`config.mk`:
```
export PLATFORM = ihp-sg13g2
export DESIGN_NAME = epidemic_node
export DESIGN_NICKNAME = d
export VERILOG_FILES = /design/src/rtl/epidemic_node.sv
export SDC_FILE = /design/constraint.sdc
export NUM_CORES = 1
export LEC_CHECK = 0
export BUFFER_PORTS_ARGS = -buffer_cell sg13g2_buf_4
export CORE_MARGIN = 20
export CORE_UTILIZATION = 64
export CTS_CLUSTER_SIZE = 4
export DETAILED_ROUTE_END_ITERATION = 7
export PLACE_DENSITY_LB_ADDON = 0.08
export SYNTH_ARGS = -nofsm -noshare
export SYNTH_HDL_FRONTEND = slang
export SYNTH_SLANG_ARGS = --single-unit
```
`constraint.sdc`:
```
create_clock -name clk -period 3.6 [get_ports clk]
set_clock_uncertainty 0.2 [all_clocks]
set_input_delay 0.54 -clock clk [delete_from_list [all_inputs] [get_ports clk]]
set_output_delay 0.54 -clock clk [all_outputs]
set_load 0.03 [all_outputs]
```
`src/rtl/epidemic_node.sv`:
```
// Epidemic (flood) routing mesh node: four input FIFOs, round-robin pop, seen-ID cache, multicast stage.
// Optional drop counter output o_drop_cnt is enabled by defining NODE_DROP_CNT_EN.

module epidemic_fifo #(
  parameter int DATA_W = 16,
  parameter int DEPTH  = 4
) (
  input  logic              clk,
  input  logic              rst,
  input  logic              push,
  input  logic [DATA_W-1:0] din,
  input  logic              pop,
  output logic [DATA_W-1:0] head,
  output logic              empty,
  output logic              full
);
  localparam int AW = $clog2(DEPTH);

  logic [DATA_W-1:0] mem [DEPTH];
  logic [AW-1:0]     rp, wp;
  logic [AW:0]       cnt;

  always_ff @(posedge clk) begin
    if (rst) begin
      rp  <= '0;
      wp  <= '0;
      cnt <= '0;
    end else begin
      if (push) wp <= wp + 1'b1;
      if (pop)  rp <= rp + 1'b1;
      cnt <= cnt + {{AW{1'b0}}, push} - {{AW{1'b0}}, pop};
    end
  end

  always_ff @(posedge clk) begin
    if (push) mem[wp] <= din;
  end

  assign head  = mem[rp];
  assign empty = (cnt == '0);
  assign full  = (cnt == (AW+1)'(DEPTH));
endmodule

module epidemic_node #(
  parameter int DATA_W  = 16,
  parameter int ID_W    = 6,
  parameter int TTL_W   = 3,
  parameter int DEPTH   = 4,
  parameter int CACHE_N = 8
) (
  input  logic              clk,
  input  logic              rstn,
  input  logic              i_valid_l,
  input  logic [DATA_W-1:0] i_data_l,
  output logic              o_ready_l,
  output logic              o_valid_l,
  output logic [DATA_W-1:0] o_data_l,
  input  logic              i_ready_l,
  input  logic              i_valid_r,
  input  logic [DATA_W-1:0] i_data_r,
  output logic              o_ready_r,
  output logic              o_valid_r,
  output logic [DATA_W-1:0] o_data_r,
  input  logic              i_ready_r,
  input  logic              i_valid_t,
  input  logic [DATA_W-1:0] i_data_t,
  output logic              o_ready_t,
  output logic              o_valid_t,
  output logic [DATA_W-1:0] o_data_t,
  input  logic              i_ready_t,
  input  logic              i_valid_b,
  input  logic [DATA_W-1:0] i_data_b,
  output logic              o_ready_b,
  output logic              o_valid_b,
  output logic [DATA_W-1:0] o_data_b,
  input  logic              i_ready_b
`ifdef NODE_DROP_CNT_EN
  , output logic [15:0]     o_drop_cnt
`endif
);
  localparam int NP     = 4;
  localparam int PAY_W  = DATA_W - ID_W - TTL_W;
  localparam int CW     = (CACHE_N > 1) ? $clog2(CACHE_N) : 1;

  logic [NP-1:0]             in_vld, out_rdy, push, pop, empty, full;
  logic [NP-1:0][DATA_W-1:0] in_data, head;

  assign in_vld  = {i_valid_b, i_valid_t, i_valid_r, i_valid_l};
  assign out_rdy = {i_ready_b, i_ready_t, i_ready_r, i_ready_l};
  assign in_data = {i_data_b, i_data_t, i_data_r, i_data_l};
  assign push    = in_vld & ~full;
  assign {o_ready_b, o_ready_t, o_ready_r, o_ready_l} = ~full;

  generate
    for (genvar p = 0; p < NP; p++) begin : g_port
      epidemic_fifo #(.DATA_W(DATA_W), .DEPTH(DEPTH)) u_fifo (
        .clk(clk), .rst(rstn), .push(push[p]), .din(in_data[p]),
        .pop(pop[p]), .head(head[p]), .empty(empty[p]), .full(full[p])
      );
    end
  endgenerate

  logic [DATA_W-1:0]            st_flit;
  logic [NP-1:0]                st_mask;
  logic [1:0]                   rr, gnt, idx;
  logic [CACHE_N-1:0][ID_W-1:0] cache_id;
  logic [CACHE_N-1:0]           cache_vld;
  logic [CW-1:0]                wptr;
  logic                         free, gnt_vld, hit, take, drop, fwd;
  logic [DATA_W-1:0]            g_head;
  logic [ID_W-1:0]              g_id;
  logic [TTL_W-1:0]             g_ttl;

  // Stage frees in the same cycle its last pending target accepts, enabling back-to-back reloads.
  assign free = ((st_mask & ~out_rdy) == '0);

  always_comb begin
    gnt_vld = 1'b0;
    gnt     = rr;
    idx     = rr;
    for (int k = NP-1; k >= 0; k--) begin
      idx = rr + 2'(k);
      if (!empty[idx]) begin
        gnt_vld = 1'b1;
        gnt     = idx;
      end
    end
    g_head = head[gnt];
    g_id   = g_head[DATA_W-1 -: ID_W];
    g_ttl  = g_head[DATA_W-ID_W-1 -: TTL_W];
    hit    = 1'b0;
    for (int i = 0; i < CACHE_N; i++)
      if (cache_vld[i] && cache_id[i] == g_id) hit = 1'b1;
    take = free && gnt_vld;
    drop = take && (g_ttl == '0 || hit);
    fwd  = take && !drop;
    pop  = take ? (4'b0001 << gnt) : 4'b0000;
  end

  always_ff @(posedge clk) begin
    if (rstn) begin
      st_flit   <= '0;
      st_mask   <= '0;
      rr        <= '0;
      cache_id  <= '0;
      cache_vld <= '0;
      wptr      <= '0;
    end else if (fwd) begin
      st_flit         <= {g_id, g_ttl - 1'b1, g_head[PAY_W-1:0]};
      st_mask         <= ~(4'b0001 << gnt);
      rr              <= gnt + 2'd1;
      cache_id[wptr]  <= g_id;
      cache_vld[wptr] <= 1'b1;
      wptr            <= (wptr == CW'(CACHE_N-1)) ? '0 : wptr + 1'b1;
    end else begin
      st_mask <= st_mask & ~out_rdy;
      if (take) rr <= gnt + 2'd1;
    end
  end

  assign {o_valid_b, o_valid_t, o_valid_r, o_valid_l} = st_mask;
  assign o_data_l = st_flit;
  assign o_data_r = st_flit;
  assign o_data_t = st_flit;
  assign o_data_b = st_flit;

`ifdef NODE_DROP_CNT_EN
  logic [15:0] drop_cnt;
  always_ff @(posedge clk) begin
    if (rstn) drop_cnt <= '0;
    else if (drop && drop_cnt != 16'hFFFF) drop_cnt <= drop_cnt + 16'd1;
  end
  assign o_drop_cnt = drop_cnt;
`endif
endmodule

```
==> flow_summary.ini, run 1 <==
[run_status]
outcome = finished, violations left
violations = fanout limit

[placement]
post-place-ws_ns = 0.297
dp_hpwl_um = 45900
io_buffer_count = 145
gp_congestion = 0.541

[worst_setup_path]
crit_path_end_kind = register
slowest_delay_ns = 0.32
crit_chain = nor3_2 > buf_1 > nand2_1 > o21ai_1 > buf_1 > o21ai_1 > a22oi_1 > buf_1 > xor2_1 > nor4_1 > nand4_1 > and4_1 > nand2_1 > buf_1 > mux2_1
worstPathArrival_ns = 3.41
cp.required_ns = 3.68
critPathSlowestCell = o21ai_1
start_kind = register
cp_top_family = buffers and inverters
crit_buf_inv = 4
path_common_cell = buf_1
crit_type = reg -> reg
path_max_fanout = 8

[synthesis]
synth.distinct_cells = 36
syn_inst = 1426
synth_seq_cells = 373
syn_area_per_cell_um2 = 23.5
yosysWarningCount = 1
yosysSeqAreaShare = 0.546
synth_area_um2 = 33500

[power]
p_per_area_nw_per_um2 = 480
ir_drop_mv = 12.4
p_leak_nw = 948

[floorplan]
pin_count = 146
dieArea_um2 = 72200
coreArea_um2 = 51000
start_util = 0.657
die_x_um = 269
die_y_um = 269
n_tap_cell = 0
std_cell_rows = 59

[run]
drv_cap = 0

[global_route]
grt_pass1_vias = 12500
antenna_found_initial = 0
grt_max_degree = 17
grt_pass1_wl_um = 94100
grtUsageTotal = 0.112
overflow = 0

[timing]
fin_setup_tns_ns = 0
worst_pin_slew_ns = 0.841
max_freq_mhz = 300
rsz0062_at_grt = no
setup_viol = 0
layout_setup_ws_ns = 0.263
period_needed_ns = 3.34
slew_headroom = 0.665
report.final.slew_viol_count = 0
drv_fanout = 1
hold_viol_final = 0
period_share = 0.927

[clock_network]
root_buffer = buf_8
htree_levels = 4
path_clk_slew_ns = 0.02
cts.path.max_buffers = 3
cts_buffers = 111
clk-insertion-delay-late_ns = 0.40
clkSinkCount = 373
cts_tree = built
cts_resized = 0

[detailed_routing]
drt_iter0_drc = 727
finalWirelength_um = 62500
drt-wirelength-per-cell_um = 31.7
vias_per_cell = 5.93
firstDrtPassIters = 4
ant_nets = 0
num_vias = 11700
drc = 0

[finish]
fin_util = 0.829
drive_above_1_share = 0.136
nets = 2045
layout_common_cells = 373 x dfrbpq_1, 373 x tiehi, 322 x mux2_1
antenna_cells = 0
syn2layout_area_growth_pct = 26.2

[hold_path]
min_path_type = reg -> reg
[area by class of cell]
| cell class | instances | area (um^2) |
|---|---|---|
| timing repair buffer | 252 | 2890 |
| sequential | 373 | 18300 |
| clock inverter | 2 | 12.7 |
| fill | 1609 | 8730 |
| clock buffer | 113 | 5100 |
| tie | 373 | 2710 |
| multi-input combinational | 823 | 13000 |
| inverter | 37 | 201 |
[layer usage]
layer,vias to the layer above,wire length [um],GRT usage
Metal4,9,1620,0.00286
Metal5,-,48,0
Metal1,6079,-,-
Metal2,5367,33700,0.281
Metal3,239,27100,0.176
[cell families (layout without fill, tap and decap cells)]
group / Yosys count / after routing / share of synthesized area
mux: 396 / 396 / 0.259
flops: 373 / 373 / 0.546
simple gates: 272 / 272 / 0.0736
buf+inv: 229 / 404 / 0.0641
compound gates: 81 / 81 / 0.0252
xor+xnor: 74 / 74 / 0.0321
other cells: 1 / 373 / 0.000217
[flip-flops by register name, summed over array words and instances, names as in the netlist, named ones only]
signal             cells
g_port.u_fifo.mem    256
cache_id              48
o_data_b              16
g_port.u_fifo.cnt     12
cache_vld              8
g_port.u_fifo.rp       8
g_port.u_fifo.wp       8
st_mask                4
wptr                   3
rr                     2
[power breakdown]
group	switching (mW)	total [mW]	internal, mW
clock	1.63	6.14	4.51
combinational	2.85	5.78	2.93
sequential	0.664	8.37	7.71
total	5.14	20.3	15.1
[cells in the mapped netlist (all sizes together)]
cell type | number | share of area
or2 | 11 | 0.0030
and2 | 22 | 0.0060
a221oi | 13 | 0.0056
xor2 | 42 | 0.018
mux4 | 74 | 0.084
a21o | 3 | 0.0011
xnor2 | 32 | 0.014
nand4 | 13 | 0.0042
a21oi | 24 | 0.0067
nor2b | 66 | 0.018
nand3 | 21 | 0.0057
inv | 37 | 0.0060
or3 | 5 | 0.0019
and3 | 3 | 0.0011
and4 | 2 | 0.00087
nand2b | 8 | 0.0022
nand2 | 23 | 0.0050
buf | 192 | 0.058
tiehi | 1 | 0.00022
nand3b | 4 | 0.0015
a22oi | 13 | 0.0042
nor3 | 32 | 0.0093
dfrbpq | 373 | 0.55
nor4 | 10 | 0.0036
o21ai | 28 | 0.0076
nor2 | 52 | 0.011
mux2 | 322 | 0.17
[path summary, 6_finish.rpt]
check	start	to	slack [ns]	cells past startpoint
min	cache_vld[5]	cache_vld[5]	0.11	2
max	g_port[3].u_fifo.cnt[1]	o_data_b[6]	0.26	15
max reg2reg	g_port[3].u_fifo.cnt[1]	o_data_b[6]	0.26	15
min reg2reg	cache_vld[5]	cache_vld[5]	0.11	2
[worst min-delay path, delay by kind of cell, from the launching register on]
family	cells	cell delay, ns
DFF	1	0.16
AOI/OAI and AO/OA	1	0.06
buffers and inverters	1	0.05
[per-stage QoR]
| stage | total power, mW | cell area [um^2] | hold WS [ns] | instances |
|---|---|---|---|---|
| 2_1_floorplan | 13.1 | 36200 | 0.0738 | 1798 |
| 3_3_place_gp | 13.9 | 37100 | 0.0962 | 1856 |
| 6_report | 20.3 | 42200 | 0.109 | 1973 |
| 3_5_place_dp | 14.0 | 37100 | 0.101 | 1856 |
| 5_1_grt | 21.0 | 42200 | 0.0818 | 1973 |
| 4_1_cts | 20.3 | 42200 | 0.0976 | 1971 |
[repair_timing]
item / in CTS / in global routing
hold buffers: 0 / 0
endpoints found under the setup margin: 0 / 61
setup buffers: 0 / 2
No activity file was read; power rests on OpenSTA's default activity.
==> run 2: changes to the inputs <==
--- a/config.mk
+++ b/config.mk
@@ -6,10 +6,13 @@
 export NUM_CORES = 1
 export LEC_CHECK = 0
 export BUFFER_PORTS_ARGS = -buffer_cell sg13g2_buf_4
+export CORE_ASPECT_RATIO = 1.25
 export CORE_MARGIN = 20
 export CORE_UTILIZATION = 64
 export CTS_CLUSTER_SIZE = 4
 export DETAILED_ROUTE_END_ITERATION = 7
+export GPL_TIMING_DRIVEN = 0
+export HOLD_SLACK_MARGIN = 0.05
 export PLACE_DENSITY_LB_ADDON = 0.08
 export SYNTH_ARGS = -nofsm -noshare
 export SYNTH_HDL_FRONTEND = slang
==> flow_summary.ini, run 2 (same netlist as run 1, synthesis figures left out) <==
[run_status]
outcome = finished, violations left
violations = fanout limit

[global_route]
grt_pass1_wl_um = 106000
grt_max_degree = 17
grt_pass1_vias = 13400
antenna_found_initial = 0
grtUsageTotal = 0.130
overflow = 0

[detailed_routing]
drc = 0
ant_nets = 0
drt_iter0_drc = 923
finalWirelength_um = 71600
num_vias = 12900
firstDrtPassIters = 4
drt-wirelength-per-cell_um = 33.7
vias_per_cell = 6.07

[finish]
largest_reg_flops = 256
multi_input_comb_area_um2 = 13100
layout_common_cells = 373 x dfrbpq_1, 373 x tiehi, 322 x mux2_1
drive_above_1_share = 0.157
n_fill_cell = 1467
fin_util = 0.863
seqCellArea_um2 = 18300
antenna_cells = 0
syn2layout_area_growth_pct = 31.2
top_register = g_port.u_fifo.mem
nets = 2195

[floorplan]
die_y_um = 296
coreArea_um2 = 50900
start_util = 0.658
pin_count = 146
dieArea_um2 = 72300
die_x_um = 245
n_tap_cell = 0
std_cell_rows = 66

[placement]
io_buffer_count = 143
gp_congestion = 0.502
dp_hpwl_um = 49100
post-place-ws_ns = -0.318

[timing]
worst_pin_slew_ns = 0.458
drv_fanout = 1
max_freq_mhz = 294
holdWs_ns = 0.106
period_share = 0.946
period_needed_ns = 3.40
setup_viol = 0
layout_setup_ws_ns = 0.196
slew_headroom = 0.818
hold_viol_final = 0
rsz0062_at_grt = no
report.final.slew_viol_count = 0

[worst_setup_path]
path_common_cell = buf_8
worstPathArrival_ns = 3.49
cp.required_ns = 3.69
path_max_fanout = 8
crit_path_end_kind = register
cp_top_family = buffers and inverters
crit_type = reg -> reg
crit_buf_inv = 13
crit_chain = buf_8 > buf_2 > or3_1 > buf_1 > nor2_2 > a221oi_1 > buf_2 > buf_8 > buf_1 > a221oi_1 > a22oi_1 > buf_8 > buf_4 > xor2_1 > nor4_1 > nand4_1 > and2_1 > buf_8 > nand2_1 > buf_8 > buf_2 > buf_8 > buf_4 > mux2_1
start_kind = register
critPathSlowestCell = a221oi_1
slowest_delay_ns = 0.21

[power]
p_int_mw = 16.0
p_per_area_nw_per_um2 = 493
switching_power_mw = 5.67
switching_share = 0.262
ir_drop_mv = 10.3
seqPwrFrac = 0.382
pwr-share-clk = 0.285
p_leak_nw = 881
power_frac_comb = 0.333
p_total_mw = 21.6

[clock_network]
root_buffer = buf_8
path_clk_slew_ns = 0.02
htree_levels = 4
cts_tree = built
clk-insertion-delay-late_ns = 0.41
cts_buffers = 111
clkSinkCount = 373
cts.path.max_buffers = 3
ctsHoldBuffers = 0

[hold_path]
min_path_type = reg -> reg

[run]
drv_cap = 0
==> run 2: cell count changes in the layout (fill, tap and decap cells not counted), sizes merged <==
cell,change
buf,+150
==> run 2: path summary, 6_finish.rpt <==
path / slack, ns / cells after the start / startpoint / end
max: 0.20 / 24 / g_port[3].u_fifo.cnt[0] / o_data_b[10]
min: 0.11 / 2 / cache_vld[5] / cache_vld[5]
max reg2reg: 0.20 / 24 / g_port[3].u_fifo.cnt[0] / o_data_b[10]
min reg2reg: 0.11 / 2 / cache_vld[5] / cache_vld[5]
==> run 2: area by class of cell <==
class	instances	area share
Sequential cell	373	0.416
Multi-Input combinational cell	823	0.297
Clock buffer	113	0.116
Tie cell	373	0.0616
Timing Repair Buffer	210	0.0595
Buffer	192	0.0443
Inverter	37	0.00459
Clock inverter	2	0.000289
==> run 2: worst register-to-register path, delay by kind of cell (launching register included) <==
| kind | cells | stage delay (ns) |
|---|---|---|
| DFF | 1 | 0.18 |
| and+or+nand+nor | 6 | 0.74 |
| muxes | 1 | 0.17 |
| xor gates and xnor gates | 1 | 0.12 |
| buffers and inverters | 13 | 1.40 |
| AOI/OAI and AO/OA | 3 | 0.45 |
==> run 2: metrics by stage <==
stage | instances | setup TNS, ns | area (um^2)
after detailed placement | 2006 | -2.53 | 38700
after floorplan | 1798 | 0 | 36200
after CTS | 2121 | 0 | 43900
after global routing | 2123 | 0 | 43900
after global placement | 1941 | 0 | 38200
final | 2123 | 0 | 43900
==> run 2: timing repair <==
item | CTS | global route
setup endpoints to repair | 11 | 36
pin swaps | 0 | 4
resized for setup | 8 | 11
setup buffers | 0 | 2
==> run 2: power by group through the flow <==
stage / Sequential [mW] / Combinational (mW) / Clock [mW]
floorplan: 8.11 / 4.99 / 0
global placement: 8.19 / 6.47 / 0
detailed placement: 8.26 / 6.85 / 0
CTS: 8.28 / 7.03 / 6.17
global route: 8.38 / 7.63 / 6.34
finish: 8.27 / 7.19 / 6.17
==> run 2: per-layer routing <==
metal | global-route usage | vias to the layer above | wire length (um) | share of wire
Metal1 | - | 6381 | - | -
Metal5 | 0 | - | 17 | 0.00024
Metal4 | 0.00818 | 2 | 3390 | 0.047
Metal3 | 0.180 | 423 | 28000 | 0.39
Metal2 | 0.347 | 6083 | 40200 | 0.56
==> run 3: changes to the inputs <==
--- a/config.mk
+++ b/config.mk
@@ -5,7 +5,7 @@
 export SDC_FILE = /design/constraint.sdc
 export NUM_CORES = 1
 export LEC_CHECK = 0
-export BUFFER_PORTS_ARGS = -buffer_cell sg13g2_buf_4
+export BUFFER_PORTS_ARGS = -buffer_cell sg13g2_buf_1
 export CORE_ASPECT_RATIO = 1.25
 export CORE_MARGIN = 20
 export CORE_UTILIZATION = 64
==> flow_summary.ini, run 3 (same netlist as run 1, synthesis figures left out) <==
[run_status]
violations = fanout limit
outcome = finished, violations left

[placement]
dp_hpwl_um = 48600
postPlaceCellArea_um2 = 37700
gp_congestion = 0.497
post-place-ws_ns = -0.341
io_buffer_count = 143
place_inst = 2006

[timing]
layout_setup_ws_ns = 0.204
max_freq_mhz = 294
setup_viol = 0
hold_viol_final = 0
drv_fanout = 1
period_needed_ns = 3.40
worst_pin_slew_ns = 0.457
slew_headroom = 0.818
period_share = 0.943
report.final.slew_viol_count = 0

[detailed_routing]
num_vias = 12600
vias_per_cell = 5.94
drc = 0
ant_nets = 0
firstDrtPassIters = 5
finalWirelength_um = 67400
drt-wirelength-per-cell_um = 31.7
drt_iter0_drc = 803

[clock_network]
clkSinkCount = 373
cts.path.max_buffers = 3
clk-insertion-delay-late_ns = 0.41
root_buffer = buf_8
cts_tree = built
htree_levels = 4
cts_buffers = 111
path_clk_slew_ns = 0.02
ctsHoldBuffers = 0

[finish]
drive_above_1_share = 0.0891
largest_reg_flops = 256
syn2layout_area_growth_pct = 28.1
fin_area_um2 = 42900
nets = 2194
multi_input_comb_area_um2 = 13100
final_cells = 2122
n_fill_cell = 1567
seqCellArea_um2 = 18300
antenna_cells = 0
layout_common_cells = 373 x dfrbpq_1, 373 x tiehi, 335 x buf_1
top_register = g_port.u_fifo.mem

[floorplan]
std_cell_rows = 66
n_tap_cell = 0
die_y_um = 296
pin_count = 146
coreArea_um2 = 50900
die_x_um = 245
start_util = 0.658
dieArea_um2 = 72300

[global_route]
grt_max_degree = 17
grtUsageTotal = 0.123
grt_pass1_vias = 13000
grt_pass1_wl_um = 101000
antenna_found_initial = 0
overflow = 0

[worst_setup_path]
worstPathArrival_ns = 3.48
start_kind = register
crit_path_end_kind = register
ff2ff_setup_slack_ns = 0.20
path_max_fanout = 8
cp.required_ns = 3.68
crit_type = reg -> reg

[power]
ir_drop_mv = 11.5
p_per_area_nw_per_um2 = 498
p_leak_nw = 911

[run]
drv_cap = 0

[hold_path]
min_path_type = reg -> reg
## run 3: final timing paths
check / from / endpoint / cells past startpoint
max: g_port[3].u_fifo.cnt[0] / o_data_b[11] / 24
min: cache_vld[7] / cache_vld[7] / 2
max reg2reg: g_port[3].u_fifo.cnt[0] / o_data_b[11] / 24
min reg2reg: cache_vld[7] / cache_vld[7] / 2
## run 3: final cells by class
type | instances | area share
Clock buffer | 113 | 0.119
Clock inverter | 2 | 0.000296
Sequential cell | 373 | 0.426
Inverter | 37 | 0.00470
Timing Repair Buffer | 209 | 0.0367
Tie cell | 373 | 0.0631
Multi-Input combinational cell | 823 | 0.305
Buffer | 192 | 0.0454
## run 3: metrics by stage
| stage | hold slack [ns] | setup TNS, ns | utilization | power [mW] |
|---|---|---|---|---|
| CTS | 0.0986 | 0 | 0.842 | 21.3 |
| finish | 0.0949 | 0 | 0.843 | 21.4 |
| detailed placement | 0.0926 | -2.63 | 0.740 | 14.9 |
| floorplan | 0.0738 | 0 | - | 13.1 |
| global placement | 0.0833 | 0 | 0.731 | 14.5 |
| global route | 0.112 | -0.00279 | 0.843 | 22.1 |
## run 3: metal layers
layer	GRT usage	wire, um	up-vias
Metal1	-	-	6375
Metal2	0.325	37600	5875
Metal3	0.175	26900	350
Metal4	0.00571	2890	4
Metal5	0	33	-
## run 3: critical path, stage by stage, from the launching register on
cell      delay (ns)
dfrbpq_1        0.18
buf_8           0.08
buf_2           0.12
or3_1           0.17
buf_1           0.10
nor2_2          0.08
a221oi_1        0.10
buf_2           0.12
buf_8           0.08
buf_1           0.13
a221oi_1        0.21
a22oi_1         0.15
buf_8           0.12
buf_4           0.12
xor2_1          0.11
nor4_1          0.17
nand4_1         0.15
and4_1          0.14
buf_8           0.09
nand2_1         0.06
buf_8           0.09
buf_4           0.12
buf_8           0.09
buf_4           0.13
mux2_1          0.18
## run 3: timing repair
item,CTS,global route
setup buffers,0,1
pin swaps,0,6
setup endpoints to repair,11,34
resized for setup,11,8
## run 3: where the power goes
| part | switching [mW] | total, mW | internal (mW) |
|---|---|---|---|
| registers | 0.542 | 8.25 | 7.70 |
| clock network | 1.63 | 6.15 | 4.52 |
| logic | 3.37 | 6.96 | 3.59 |
